[src/rtl/axis_1553_encoder.sv]
// MIL-STD-1553 Manchester II transmitter: one AXI-Stream word becomes sync + 16 data bits
// + odd parity on a differential pair, followed by a forced idle gap.
module axis_1553_encoder #(
   parameter int clock_speed = 20000000,
   parameter int gap_bits    = 4,
   parameter bit invert_data = 1'b0
) (
   input  logic        aclk,
   input  logic        arstn,
   input  logic [15:0] s_axis_tdata,
   input  logic [7:0]  s_axis_tuser,
   input  logic        s_axis_tvalid,
   output logic        s_axis_tready,
   output logic [1:0]  diff,
   output logic        busy
);

   function automatic int clogb2(input int value);
      int r;
      r = 0;
      while ((1 << r) < value) r++;
      return (r < 1) ? 1 : r;
   endfunction

   localparam int HALF    = clock_speed / 2000000;
   localparam int BIT     = 2 * HALF;
   localparam int GAP_CYC = gap_bits * BIT;
   localparam int HALF_W  = clogb2(HALF);
   localparam int GAP_W   = clogb2(GAP_CYC);

   typedef enum logic [2:0] {IDLE, SYNC, DATA, PARITY, GAP} state_t;

   state_t              state_q, state_d;
   logic [HALF_W-1:0]   half_cnt_q, half_cnt_d;
   logic [2:0]          phase_q, phase_d;
   logic [3:0]          bit_idx_q, bit_idx_d;
   logic [GAP_W-1:0]    gap_cnt_q, gap_cnt_d;
   logic [15:0]         data_q, data_d;
   logic                cmd_q, cmd_d;
   logic                par_q, par_d;
   logic                tready_q, tready_d;
   logic [1:0]          diff_q, diff_d;
   logic                busy_q, busy_d;

   logic                half_last;
   logic                cur_bit;
   logic                unused_tuser;

   assign unused_tuser = ^s_axis_tuser[4:1];

   // diff[0] carries the line level; the pair is complemented, optionally swapped.
   function automatic logic [1:0] drive(input logic level);
      return invert_data ? {level, ~level} : {~level, level};
   endfunction

   always_comb begin
      state_d    = state_q;
      half_cnt_d = half_cnt_q;
      phase_d    = phase_q;
      bit_idx_d  = bit_idx_q;
      gap_cnt_d  = gap_cnt_q;
      data_d     = data_q;
      cmd_d      = cmd_q;
      par_d      = par_q;
      tready_d   = tready_q;
      busy_d     = busy_q;
      diff_d     = 2'b00;
      half_last  = (half_cnt_q == HALF_W'(HALF - 1));
      cur_bit    = data_q[bit_idx_q];

      unique case (state_q)
         IDLE: begin
            half_cnt_d = '0;
            phase_d    = 3'd0;
            tready_d   = 1'b1;
            if (s_axis_tvalid && tready_q) begin
               data_d   = s_axis_tdata;
               cmd_d    = (s_axis_tuser[7:5] == 3'b100);
               par_d    = (~^s_axis_tdata) ^ s_axis_tuser[0];
               tready_d = 1'b0;
               busy_d   = 1'b1;
               state_d  = SYNC;
            end
         end
         SYNC: begin
            // Six half-bit periods: three at the sync polarity, three at its inverse.
            diff_d     = drive((phase_q < 3'd3) ? cmd_q : ~cmd_q);
            half_cnt_d = half_last ? '0 : half_cnt_q + HALF_W'(1);
            if (half_last) begin
               phase_d = phase_q + 3'd1;
               if (phase_q == 3'd5) begin
                  phase_d   = 3'd0;
                  bit_idx_d = 4'd15;
                  state_d   = DATA;
               end
            end
         end
         DATA: begin
            diff_d     = drive(phase_q[0] ? ~cur_bit : cur_bit);
            half_cnt_d = half_last ? '0 : half_cnt_q + HALF_W'(1);
            if (half_last) begin
               phase_d = {2'b00, ~phase_q[0]};
               if (phase_q[0]) begin
                  if (bit_idx_q == 4'd0) state_d = PARITY;
                  else                   bit_idx_d = bit_idx_q - 4'd1;
               end
            end
         end
         PARITY: begin
            diff_d     = drive(phase_q[0] ? ~par_q : par_q);
            half_cnt_d = half_last ? '0 : half_cnt_q + HALF_W'(1);
            if (half_last) begin
               phase_d = {2'b00, ~phase_q[0]};
               if (phase_q[0]) begin
                  gap_cnt_d = '0;
                  state_d   = GAP;
               end
            end
         end
         GAP: begin
            // tready rises with the IDLE entry so the next word can go on the following edge.
            gap_cnt_d = gap_cnt_q + GAP_W'(1);
            if (gap_cnt_q == GAP_W'(GAP_CYC - 1)) begin
               tready_d = 1'b1;
               busy_d   = 1'b0;
               state_d  = IDLE;
            end
         end
         default: state_d = IDLE;
      endcase
   end

   always_ff @(posedge aclk) begin
      if (!arstn) begin
         state_q    <= IDLE;
         half_cnt_q <= '0;
         phase_q    <= 3'd0;
         bit_idx_q  <= 4'd15;
         gap_cnt_q  <= '0;
         data_q     <= 16'h0000;
         cmd_q      <= 1'b0;
         par_q      <= 1'b0;
         tready_q   <= 1'b0;
         diff_q     <= 2'b00;
         busy_q     <= 1'b0;
      end else begin
         state_q    <= state_d;
         half_cnt_q <= half_cnt_d;
         phase_q    <= phase_d;
         bit_idx_q  <= bit_idx_d;
         gap_cnt_q  <= gap_cnt_d;
         data_q     <= data_d;
         cmd_q      <= cmd_d;
         par_q      <= par_d;
         tready_q   <= tready_d;
         diff_q     <= diff_d;
         busy_q     <= busy_d;
      end
   end

   assign s_axis_tready = tready_q;
   assign diff          = diff_q;
   assign busy          = busy_q;

endmodule

[config.mk]
export PLATFORM = asap7
export DESIGN_NAME = axis_1553_encoder
export DESIGN_NICKNAME = d
export VERILOG_FILES = /design/src/rtl/axis_1553_encoder.sv
export SDC_FILE = /design/constraint.sdc
export NUM_CORES = 1
export LEC_CHECK = 0
export ABC_AREA = 1
export ABC_CLOCK_PERIOD_IN_PS = 275
export BUFFER_PORTS_ARGS = -buffer_cell BUFx2_ASAP7_75t_R
export CAP_MARGIN = 25
export CORE_ASPECT_RATIO = 0.7
export CORE_MARGIN = 0.5
export CORE_UTILIZATION = 51
export CORNER = BC
export DETAILED_ROUTE_END_ITERATION = 8
export GPL_ROUTABILITY_DRIVEN = 0
export PLACE_DENSITY = 0.83
export RECOVER_POWER = 50
export REMOVE_ABC_BUFFERS = 1
export SLEW_MARGIN = 20
export SYNTH_ARGS = -nofsm -noshare
export SYNTH_HDL_FRONTEND = slang
export SYNTH_SLANG_ARGS = --single-unit
[constraint.sdc]
# times in ps, capacitances in fF
create_clock -name aclk -period 275 [get_ports aclk]
set_clock_uncertainty 5 [all_clocks]
set_input_delay 55 -clock aclk [delete_from_list [all_inputs] [get_ports aclk]]
set_output_delay 55 -clock aclk [all_outputs]
set_load 5 [all_outputs]
* After elaboration in Yosys (flattened, before gate mapping) *
Cells that the tools add are included.

storage, ports and cells
  input port bits = 27
  bits in registers = 43
  word-level logic and storage cells = 99
  output and inout port bits = 4

cells by class
  reductions and logical operators = 18
  bitwise operators = 8
  eq/ne operators = 19
  mux-type cells = 37
  add/sub/neg operators = 4
  order comparisons = 2

operators by type and width
  kind                 number
  $mux 3               12
  $mux 4               6
  $ne 2x2->1 const B   10
  $pmux 4 s2           2
  $reduce_xnor 16->1   1
  $pmux 3 s5           1
  $mux 7               2
  $pmux 7 s2           1
  $eq 3x3->1 const B   3
  $pmux 3 s3           1
  $reduce_and 3->1     3
  $reduce_and 9->1     1
  $mux 1               8
  $reduce_bool 2->1    4
  $add 7x1->7 const B  1
  $eq 7x7->1 const B   1
  $not 1->1            7
  $eq 3x2->1 const B   2
  $pmux 2 s3           1
  $reduce_and 6->1     1
  $lt 4x5->1 const B   1
  $add 4x1->4 const B  1
  $bmux 1 s4           1
  $eq 4x4->1 const B   1
  14 further kinds     16

* Longest topological paths before layout *
Gate-level depths: netlist of the first run.

  depth in word-level cells = 6
  depth in mapped cells = 10
  depth with buffers taken out = 9

* Worst setup path before layout of the first run *
OpenSTA, ideal clock, no wires.

  path kind = register -> register
  start point = register bit_idx_q[1]
  end point = register bit_idx_q[0]
  arrival time = 176.9 ps
  clock period less this slack = 197.3 ps
  path buffers = 0
  setup slack = 77.7 ps
  stages on the path, launching flop included = 8
  data required time = 254.6 ps
  setup time = 15.4 ps
  cell sequence = DFFHQNx1 NAND2x1 NOR2x1 NAND2x1 AO21x1 AND3x4 OAI21x1 NAND2x2

on the way
  cells in the longest elaborated chain, start to end = 3

RTL lines
  what                               RTL line  source
  start: declaration                 36        logic [3:0] bit_idx_q, bit_idx_d;
  start signal: assignment           150       bit_idx_q <= bit_idx_d;
  $logic_not 4->1                    104       if (bit_idx_q == 4'd0) state_d = PARITY;
  $ne 2x2->1 (no source line)        n/a
  $reduce_and 6->1 (no source line)  n/a

Every way passes these cells.
A chain may end at the register's enable or synchronous reset.

* Final worst setup path of the first run *
  start point = register state_q[2]
  end point = register par_q

on the way
  cells in the longest elaborated chain, start to end = 2

RTL lines
  what                               RTL line  source
  start: declaration                 33        state_t state_q, state_d;
  start signal: assignment           147       state_q <= state_d;
  $logic_not 3->1                    71        unique case (state_q)
  $reduce_and 2->1 (no source line)  n/a
  end signal: assignment             154       par_q <= par_d;
  end: declaration                   40        logic par_q, par_d;

Every way passes these cells.

==> out/results.env, run 1 <==
GRT_PASS1_WL_MM=1.17
PERIOD_NEEDED_PS=248
WORST-ENDPOINT-REQUIRED_PS=304
HOLD_VIOLATION_COUNT_IN_THE_FINAL_REPORT=0
CLK_TRANSITION_REPORTED_PATHS_PS=19
YOSYS_MOST_USED_DFF='DFFHQNx1'
CLK_PATH_BUF_DEPTH=2
OVERALL_ROUTING_RESOURCE_USAGE=0.0862
REG2REG_SETUP_SLACK_PS=27
DRT_DRC_VIOLATIONS_LEFT=0
POST_DRT_VIA_CELL_RATIO=6.85
WORST_HOLD_PATH.NUM_CELLS=2
MAX_SLEW_VIOLATION_COUNT=0
CTS_TREE='built'
DIE_Y_UM=8.62
CRIT-REG2REG-CAPTURE='par_q'
YS_FF_LATCH=43
CLOCK_LATENCY_PS=43
AREA_GROWTH_PCT=7.44
SYNTHDOMINANTCELLAREASHARE=0.296
SYNTH-ASYNC-RESET-RATIO=0
SETUP_VIOL_COUNT_FINAL=0
FINAL.FILL_COUNT=427
SYNTH.YOSYS.WARNINGS=1
NETLIST_TOP_CELLS_AREA='DFFHQNx1 30%, NAND2x1 9.1%, AOI21x1 7.4%'
PATH_CLASS='reg -> reg'
PRE_CTS_WS_PS=36.4
BOUNDARYPINS=31
SYNTH_AREA_PER_INST_UM2=0.127
SLEW_HEADROOM=0.712
CRITICAL_PATH.STARTPOINT_TYPE='flop'
YS_TYPES=39
DETAIL_ROUTE.ITER0.VIOLATIONS=46
SYNTHESIS.INSTANCES=334
CRITICAL_PATH.REG2REG.STARTPOINT='state_q[2]'
WORST_PIN_SLEW_PS=92.1
POST-SYNTH-TOP-AREA-CELL='DFFHQNx1'
CTS-BUFFERS-INSERTED=5
GRT_OVERFLOW_TOTAL=0
SYNTHMOSTINSTANTIATEDCELL='NAND2x1'
FIRST_PASS_ITERS=3
DRIVE_ABOVE_1_SHARE=0.339
ROUTE.VIAS.TOTAL=2830
FP.DIEW_UM=11.9
SYNTH.YOSYS.SEQ_AREA_SHARE=0.296
GRT_START_MAX_NET_PINS=28
DESIGN_AREA_UM2=45.5
IR_WORST_VDD_mV=7.36
SYNTH.CELL_AREA_UM2=42.3
WORSTPATHMAXFANOUT=27
CTS.REPAIR.RESIZED=0
POST-CTS-SETUP-BUFFER-COUNT=0
CP.ARRIVAL_PS=278
CTS-HTREE-LEVELS=2
CORE_FOOTPRINT_UM2=81.6
MAXCLOCKFREQUENCY_MHz=4020
CRITPATHLAUNCH='state_q[2]'
RSZ_0062_RAISED_AFTER_GLOBAL_ROUTING='false'
ANT_NETS=0
CTS.SINKS=43
POWERDENSITY_mW_PER_MM2=23500
CTS_HOLD_REPAIR.BUFFERS=0
NUM-NETS-FINAL=384
CAP_VIOLATIONS=0
PLACED_CELL_AREAS_UM2=44.8
HOLD_PATH_STARTPOINT='s_axis_tdata[2]'
CLOCK_TREE.ROOT_CELL='BUFx4'
PORTBUFFERS=26
START_UTIL=0.518
FIN_TNS_SETUP_PS=0
ANTENNA_CELLS_INSERTED=0
DETAILED_PLACE_HPWL_UM=521
SETUP_WS_PS=26.5
FINALCRITPERIODSHARE=0.904
WL_PER_CELL_UM=1.62
GRT_PASS1_VIAS=2724
STATUS='finished, final reports clean'
TOTALWIRELENGTH_UM=668
WHS_ENDPOINT='data_q[2]'
SYNTH_COMMONEST_CELLS='44 x NAND2x1, 43 x DFFHQNx1, 27 x AOI21x1, 27 x INVx1, 22 x OAI21x1'
CLASS_OF_THE_TIGHTEST_HOLD_OR_REMOVAL_CHECK='in -> reg'
DIE_AREA_UM2=102
P_LEAK_uW=0.0299
SETUP.WORST_PATH.END_CLASS='flop'
PLACEMENT_ROWS=28
WORST-R2R-CELL-COUNT=5
[cells by family after synthesis]
logic type,count (synthesis),synth area share
AOI/OAI and AO/OA,101,0.265
xor gates and xnor gates,23,0.0875
buffers and inverters,53,0.0820
DFF,43,0.296
and+or+nand+nor,114,0.269
[final cells by class]
class / instances / area, µm² / area share
clock buffer: 7 / 0.860 / 0.0189
multi-input combinational: 238 / 26.2 / 0.576
sequential: 43 / 12.5 / 0.276
tap: 56 / 1.63 / 0.0359
inverter: 38 / 1.94 / 0.0427
timing repair buffer: 31 / 2.32 / 0.0510
[worst max-delay path by stage]
stage / endpoint / slack, ps / cells past startpoint
after floorplan: busy / 16 / 5
after global placement: diff[0] / 37 / 8
after detailed placement: diff[0] / 36 / 8
after CTS: diff[0] / 35 / 8
final: par_q / 27 / 5
after global routing: par_q / 19 / 5
[worst max-delay path: stages (launching register included)]
cell      delay (ps)
DFFHQNx1          69
INVx8             13
OR4x1             50
BUFx2             49
AO21x1            31
AOI21x1            9
[metrics by stage]
stage	hold WS, ps	utilization	total power [µW]	instances
after detailed placement	41.8	0.549	923	406
after floorplan	40.6	-	862	319
after CTS	27.5	0.560	1070	413
after global routing	26.0	0.557	1100	413
after global placement	41.8	0.549	917	406
final	27.3	0.557	1070	413
[power breakdown]
| group | leakage, µW | total, µW | internal (µW) | switching, µW |
|---|---|---|---|---|
| clock network | 0.000696 | 153 | 77.0 | 76.4 |
| registers | 0.00689 | 368 | 313 | 54.9 |
| logic | 0.0224 | 544 | 232 | 312 |
[metal layers]
metal | global-route usage | wire length, µm | vias up
M3 | 0.160 | 309 | 138
M2 | 0.222 | 287 | 1522
M6 | 0 | 0 | 0
M7 | 0 | 0 | -
M5 | 0.0162 | 14 | 0
M1 | - | - | 1149
M4 | 0.0228 | 56 | 21
[state kept, by name, indices dropped and copies added, names as in the netlist, 2 cells and up]
name and flops:
bit_idx_q 4, data_q 16, diff 2, gap_cnt_q 7, half_cnt_q 4, phase_q 3
state_q 3
[cell usage in the layout (no fill, tap or decap), types with 2 or more instances in the layout]
cell type,instances
NOR2x1,21
NAND3x1,7
DFFHQNx1,43
AND3x4,2
BUFx4,5
AOI21x1,27
INVx2,5
BUFx2,27
NAND2x2,2
INVx3,2
OR4x1,2
XOR2x2,16
AO32x1,2
AO21x1,18
XNOR2x2,6
OA21x2,9
INVx1,29
OAI21x1,22
NAND2x1,46
NOR3x1,2
AND3x1,12
AND2x4,2
OR2x2,2
OA211x2,19
BUFx3,4
AND2x2,11
Note: power is estimated with default switching activity, not from simulation.
==> run 2: changes to the inputs <==
--- a/config.mk
+++ b/config.mk
@@ -6,7 +6,7 @@
 export NUM_CORES = 1
 export LEC_CHECK = 0
 export ABC_AREA = 1
-export ABC_CLOCK_PERIOD_IN_PS = 275
+export ABC_CLOCK_PERIOD_IN_PS = 210
 export BUFFER_PORTS_ARGS = -buffer_cell BUFx2_ASAP7_75t_R
 export CAP_MARGIN = 25
 export CORE_ASPECT_RATIO = 0.7
@@ -15,7 +15,7 @@
 export CORNER = BC
 export DETAILED_ROUTE_END_ITERATION = 8
 export GPL_ROUTABILITY_DRIVEN = 0
-export PLACE_DENSITY = 0.83
+export PLACE_DENSITY = 0.86
 export RECOVER_POWER = 50
 export REMOVE_ABC_BUFFERS = 1
 export SLEW_MARGIN = 20
==> constraint.sdc (replaced) <==
# times in ps, capacitances in fF
create_clock -name aclk -period 210 [get_ports aclk]
set_clock_uncertainty 5 [all_clocks]
set_input_delay 42 -clock aclk [delete_from_list [all_inputs] [get_ports aclk]]
set_output_delay 42 -clock aclk [all_outputs]
set_load 5 [all_outputs]
==> out/results.env, run 2 (synthesis results as in run 1) <==
LARGEST-REGISTER='data_q'
TOTALWIRELENGTH_UM=676
CTS-HTREE-LEVELS=2
WORST_PIN_SLEW_PS=89.5
CP.ARRIVAL_PS=233
CRIT_SLOWEST_CELL='DFFHQNx1'
REG2REG_SETUP_SLACK_PS=6
GRT_PASS1_VIAS=2772
SLEW_HEADROOM=0.720
CLK_PATH_BUF_DEPTH=2
PLACEMENT_ROWS=28
PERIOD_NEEDED_PS=204
NUM-NETS-FINAL=397
TOP_REGS='data_q: 16 flops, gap_cnt_q: 7 flops'
WHS_ENDPOINT='data_q[4]'
POWER_uW=1430
CLOCK_TREE.ROOT_CELL='BUFx4'
RSZ_0062_RAISED_AFTER_GLOBAL_ROUTING='false'
CRITICAL_PATH.REG2REG.STARTPOINT='state_q[1]'
SETUP_VIOL_COUNT_FINAL=0
MAX_STAGE_DELAY_PS=47
WORSTPATHMAXFANOUT=5
DRT_DRC_VIOLATIONS_LEFT=0
DETAIL_ROUTE.ITER0.VIOLATIONS=53
DIE_Y_UM=8.62
MAXCLOCKFREQUENCY_MHz=4910
GRT_OVERFLOW_TOTAL=0
CTS_TREE='built'
CP_COMMON_CELL='INVx2'
WORST-R2R-CELL-COUNT=9
WORST_HOLD_PATH.NUM_CELLS=2
ROUTE.VIAS.TOTAL=2853
HOLD_VIOLATION_COUNT_IN_THE_FINAL_REPORT=0
CLASS_OF_THE_TIGHTEST_HOLD_OR_REMOVAL_CHECK='in -> reg'
SETUP.WORST_PATH.END_CLASS='flop'
STATUS='finished, final reports clean'
WORSTPATHCELLLIST='INVx1 > OR3x2 > NOR2x2 > INVx2 > AND2x4 > AND3x4 > INVx2 > AOI21x1 > NAND2x2'
WL_PER_CELL_UM=1.58
FP.DIEW_UM=11.9
CTS.SINKS=43
DRIVE_ABOVE_1_SHARE=0.372
START_UTIL=0.518
P_LEAK_uW=0.0321
WORST-ENDPOINT-REQUIRED_PS=240
DETAILED_PLACE_HPWL_UM=528
CELL_FAMILY_WITH_MOST_CP_DELAY='simple AND/OR/NAND/NOR gates'
CLK_TRANSITION_REPORTED_PATHS_PS=19
HOLD_PATH_STARTPOINT='s_axis_tdata[4]'
AREA_GROWTH_PCT=10.9
LAYOUT.CELLS.MOST_COMMON_LIST='44 x NAND2x1, 43 x DFFHQNx1, 28 x INVx1'
WHS_PS=14.4
FIRST_PASS_ITERS=4
LAYOUTNONFILLERINSTCOUNT=427
CORE_FOOTPRINT_UM2=81.6
CRITPATHLAUNCH='state_q[1]'
PORTBUFFERS=26
PATH_CLASS='reg -> reg'
LARGEST_REGISTER_FF_COUNT=16
POST_DRT_VIA_CELL_RATIO=6.68
DP_CELLS=419
IR_WORST_VDD_mV=10.8
FIN_UTIL=0.575
CRITICAL_PATH_BUF_INV_COUNT=3
BOUNDARYPINS=31
CAP_VIOLATIONS=0
ANT_NETS=0
FINALCRITPERIODSHARE=0.970
GRT_START_MAX_NET_PINS=28
DIE_AREA_UM2=102
CTS-BUFFERS-INSERTED=5
CRITICAL_PATH.STARTPOINT_TYPE='flop'
LAYOUT_COMMONEST_CELL='NAND2x1'
CLOCK_LATENCY_PS=42
OVERALL_ROUTING_RESOURCE_USAGE=0.0871
CRIT-REG2REG-CAPTURE='bit_idx_q[0]'
POWERDENSITY_mW_PER_MM2=30400
GRT_PASS1_WL_MM=1.18
ANTENNA_CELLS_INSERTED=0
MAX_SLEW_VIOLATION_COUNT=0
POST-CTS-SETUP-BUFFER-COUNT=0
-- run 2: cell type report --
class                   count  area, µm²
repair buffers             44       3.70
multi-input cells         238       26.3
inverters                  38       1.94
well taps                  56       1.63
flip-flops and latches     43       12.5
fillers                   442       34.7
clock buffers               8      0.816
-- run 2: metrics by stage --
stage | cell area, µm² | setup WS, ps | TNS (ps)
6_report | 46.9 | 6.30 | 0
4_1_cts | 47.0 | 6.17 | 0
3_3_place_gp | 46.1 | 9.09 | 0
2_1_floorplan | 40.8 | -48.5 | -754
3_5_place_dp | 46.1 | 6.32 | 0
5_1_grt | 46.9 | 1.86 | 0
-- run 2: repair_timing --
| action | in CTS | in global routing |
|---|---|---|
| hold buffers | 0 | 0 |
| setup endpoints to repair | 0 | 2 |
| resized for setup | 0 | 1 |
-- run 2: worst reg2reg max path: stages (launching register included) --
cell      delay (ps)
DFFHQNx1          47
INVx1             20
OR3x2             39
NOR2x2            13
INVx2              9
AND2x4            16
AND3x4            20
INVx2              7
AOI21x1           10
NAND2x2            9
-- run 2: power by group --
group | leakage [µW] | switching [µW] | internal [µW] | total, µW
clock network | 0.000598 | 102 | 86.2 | 188
registers | 0.00689 | 49.1 | 410 | 459
logic | 0.0246 | 448 | 332 | 780
total | 0.0321 | 599 | 829 | 1430
-- run 2: worst max path at each step --
stage / depth (start not counted) / endpoint / slack (ps)
floorplan: 5 / busy / -49
global placement: 6 / par_q / 9
detailed placement: 8 / diff[0] / 6
CTS: 8 / diff[0] / 6
global route: 9 / bit_idx_q[0] / 2
finish: 9 / bit_idx_q[0] / 6
-- run 2: metal layers --
layer  GRT usage  wire length (µm)  up-vias
M7             0                 0        -
M6             0                 0        0
M5        0.0178                12        0
M4        0.0204                42       21
M3         0.166               322      107
M2         0.219               299     1548
M1             -                 -     1177
==> run 3: changes to the inputs <==
--- a/config.mk
+++ b/config.mk
@@ -6,16 +6,15 @@
 export NUM_CORES = 1
 export LEC_CHECK = 0
 export ABC_AREA = 1
-export ABC_CLOCK_PERIOD_IN_PS = 210
+export ABC_CLOCK_PERIOD_IN_PS = 230
 export BUFFER_PORTS_ARGS = -buffer_cell BUFx2_ASAP7_75t_R
-export CAP_MARGIN = 25
 export CORE_ASPECT_RATIO = 0.7
 export CORE_MARGIN = 0.5
-export CORE_UTILIZATION = 51
+export CORE_UTILIZATION = 60
 export CORNER = BC
 export DETAILED_ROUTE_END_ITERATION = 8
 export GPL_ROUTABILITY_DRIVEN = 0
-export PLACE_DENSITY = 0.86
+export PLACE_DENSITY = 0.93
 export RECOVER_POWER = 50
 export REMOVE_ABC_BUFFERS = 1
 export SLEW_MARGIN = 20
==> constraint.sdc (replaced) <==
# times in ps, capacitances in fF
create_clock -name aclk -period 230 [get_ports aclk]
set_clock_uncertainty 5 [all_clocks]
set_input_delay 46 -clock aclk [delete_from_list [all_inputs] [get_ports aclk]]
set_output_delay 46 -clock aclk [all_outputs]
set_load 5 [all_outputs]
==> out/results.env, run 3 (synthesis results as in run 1) <==
CLK_TRANSITION_REPORTED_PATHS_PS=30
CLASS_OF_THE_TIGHTEST_HOLD_OR_REMOVAL_CHECK='in -> reg'
NUM-NETS-FINAL=389
WHS_ENDPOINT='data_q[12]'
GRT_OVERFLOW_TOTAL=0
SETUP_VIOL_COUNT_FINAL=0
PERIOD_NEEDED_PS=219
POST-CTS-SETUP-BUFFER-COUNT=0
PLACEMENT_ROWS=25
GRT_START_MAX_NET_PINS=29
LAYOUT_COMMONEST_CELL='NAND2x1'
ANT_NETS=0
FP.DIEW_UM=11.0
LAYOUT.CELLS.MOST_COMMON_LIST='44 x NAND2x1, 43 x DFFHQNx1, 32 x BUFx2'
IR_WORST_VDD_mV=10.2
TOP_REGS='data_q: 16 flops, gap_cnt_q: 7 flops'
CTS.SINKS=43
DETAIL_ROUTE.ITER0.VIOLATIONS=55
P_LEAK_uW=0.0307
CORE_FOOTPRINT_UM2=67.4
CTS_HOLD_REPAIR.BUFFERS=0
CTS_TREE='built'
DP_CELLS=405
WHS_PS=18.5
WORST_PIN_SLEW_PS=87.6
OVERALL_ROUTING_RESOURCE_USAGE=0.102
WL_PER_CELL_UM=1.66
CRIT-REG2REG-CAPTURE='data_q[12]'
CLK_PATH_BUF_DEPTH=2
TOTALWIRELENGTH_UM=685
CAP_VIOLATIONS=0
DRT_DRC_VIOLATIONS_LEFT=0
CRITICAL_PATH.STARTPOINT_TYPE='flop'
MAXCLOCKFREQUENCY_MHz=4560
BOUNDARYPINS=31
LARGEST-REGISTER='data_q'
SLEW_HEADROOM=0.726
WORST_HOLD_PATH.NUM_CELLS=2
RSZ_0062_RAISED_AFTER_GLOBAL_ROUTING='false'
CRITICAL_PATH.REG2REG.STARTPOINT='state_q[1]'
CTS-HTREE-LEVELS=2
WORSTPATHMAXFANOUT=28
ANTENNA_CELLS_INSERTED=0
GRT_PASS1_WL_MM=1.18
LAYOUTNONFILLERINSTCOUNT=413
CP.ARRIVAL_PS=248
SETUP.WORST_PATH.END_CLASS='flop'
PORTBUFFERS=26
ROUTE.VIAS.TOTAL=2852
POWERDENSITY_mW_PER_MM2=27800
POST_DRT_VIA_CELL_RATIO=6.91
HOLD_PATH_STARTPOINT='s_axis_tdata[12]'
STATUS='finished, final reports clean'
CTS-BUFFERS-INSERTED=5
GRT_PASS1_VIAS=2733
DIE_AREA_UM2=88.6
CLOCK_TREE.ROOT_CELL='BUFx2'
DETAILED_PLACE_HPWL_UM=536
CLOCK_LATENCY_PS=41
MAX_SLEW_VIOLATION_COUNT=0
AREA_GROWTH_PCT=8.24
WORST-ENDPOINT-REQUIRED_PS=259
FINALCRITPERIODSHARE=0.953
PATH_CLASS='reg -> reg'
WORST-R2R-CELL-COUNT=6
HOLD_VIOLATION_COUNT_IN_THE_FINAL_REPORT=0
FIRST_PASS_ITERS=4
START_UTIL=0.627
CTS.REPAIR.RESIZED=0
REG2REG_SETUP_SLACK_PS=11
DRIVE_ABOVE_1_SHARE=0.361
LARGEST_REGISTER_FF_COUNT=16
DIE_Y_UM=8.03
==> run 3: cell count changes in the layout (fill, tap and decap cells not counted), sizes merged <==
| cell | change |
|---|---|
| INV | +1 |
| BUF | -9 |
==> run 3: per-layer routing <==
metal / vias up / GRT usage / routed length, µm
M3: 140 / 0.177 / 311
M2: 1530 / 0.268 / 295
M1: 1161 / - / -
M5: 0 / 0.0287 / 17
M7: - / 0 / 0
M6: 0 / 0 / 0
M4: 21 / 0.0253 / 61
==> run 3: critical path: stages (launching register included) <==
cell and delay, ps:
DFFHQNx1 53, AND2x2 28, INVx1 11, OR4x1 33, BUFx3 35, NAND2x1 16
OA211x2 21
==> run 3: cell type report <==
| type | count | area (µm²) |
|---|---|---|
| Timing Repair Buffer | 36 | 2.81 |
| Clock inverter | 1 | 0.0729 |
| Sequential cell | 43 | 12.5 |
| Tap cell | 50 | 1.46 |
| Clock buffer | 7 | 0.714 |
| Inverter | 38 | 1.97 |
| Multi-Input combinational cell | 238 | 26.2 |
| Fill cell | 349 | 21.6 |
==> run 3: power by group <==
part           switching (µW)  internal (µW)  leakage (µW)
Combinational             389            285        0.0232
Clock                    93.6           71.9      0.000582
Sequential               57.7            374       0.00689
==> run 3: worst max path at each step <==
| stage | startpoint | endpoint | slack (ps) | depth (start not counted) |
|---|---|---|---|---|
| global route | state_q[1] | data_q[13] | 6 | 6 |
| CTS | state_q[2] | bit_idx_q[0] | 19 | 8 |
| detailed placement | state_q[2] | bit_idx_q[0] | 20 | 8 |
| floorplan | state_q[2] | busy | -29 | 5 |
| global placement | state_q[2] | bit_idx_q[0] | 21 | 8 |
| finish | state_q[1] | data_q[12] | 11 | 6 |
==> run 3: stage by stage <==
step	util	setup TNS [ps]	worst slack [ps]	cell area (µm²)	power (µW)
2_1_floorplan	-	-210	-28.5	40.8	1030
3_3_place_gp	0.670	0	21.0	45.2	1110
3_5_place_dp	0.670	0	19.9	45.2	1120
4_1_cts	0.681	0	19.3	45.9	1280
5_1_grt	0.679	0	6.26	45.8	1310
6_report	0.679	0	10.8	45.8	1270
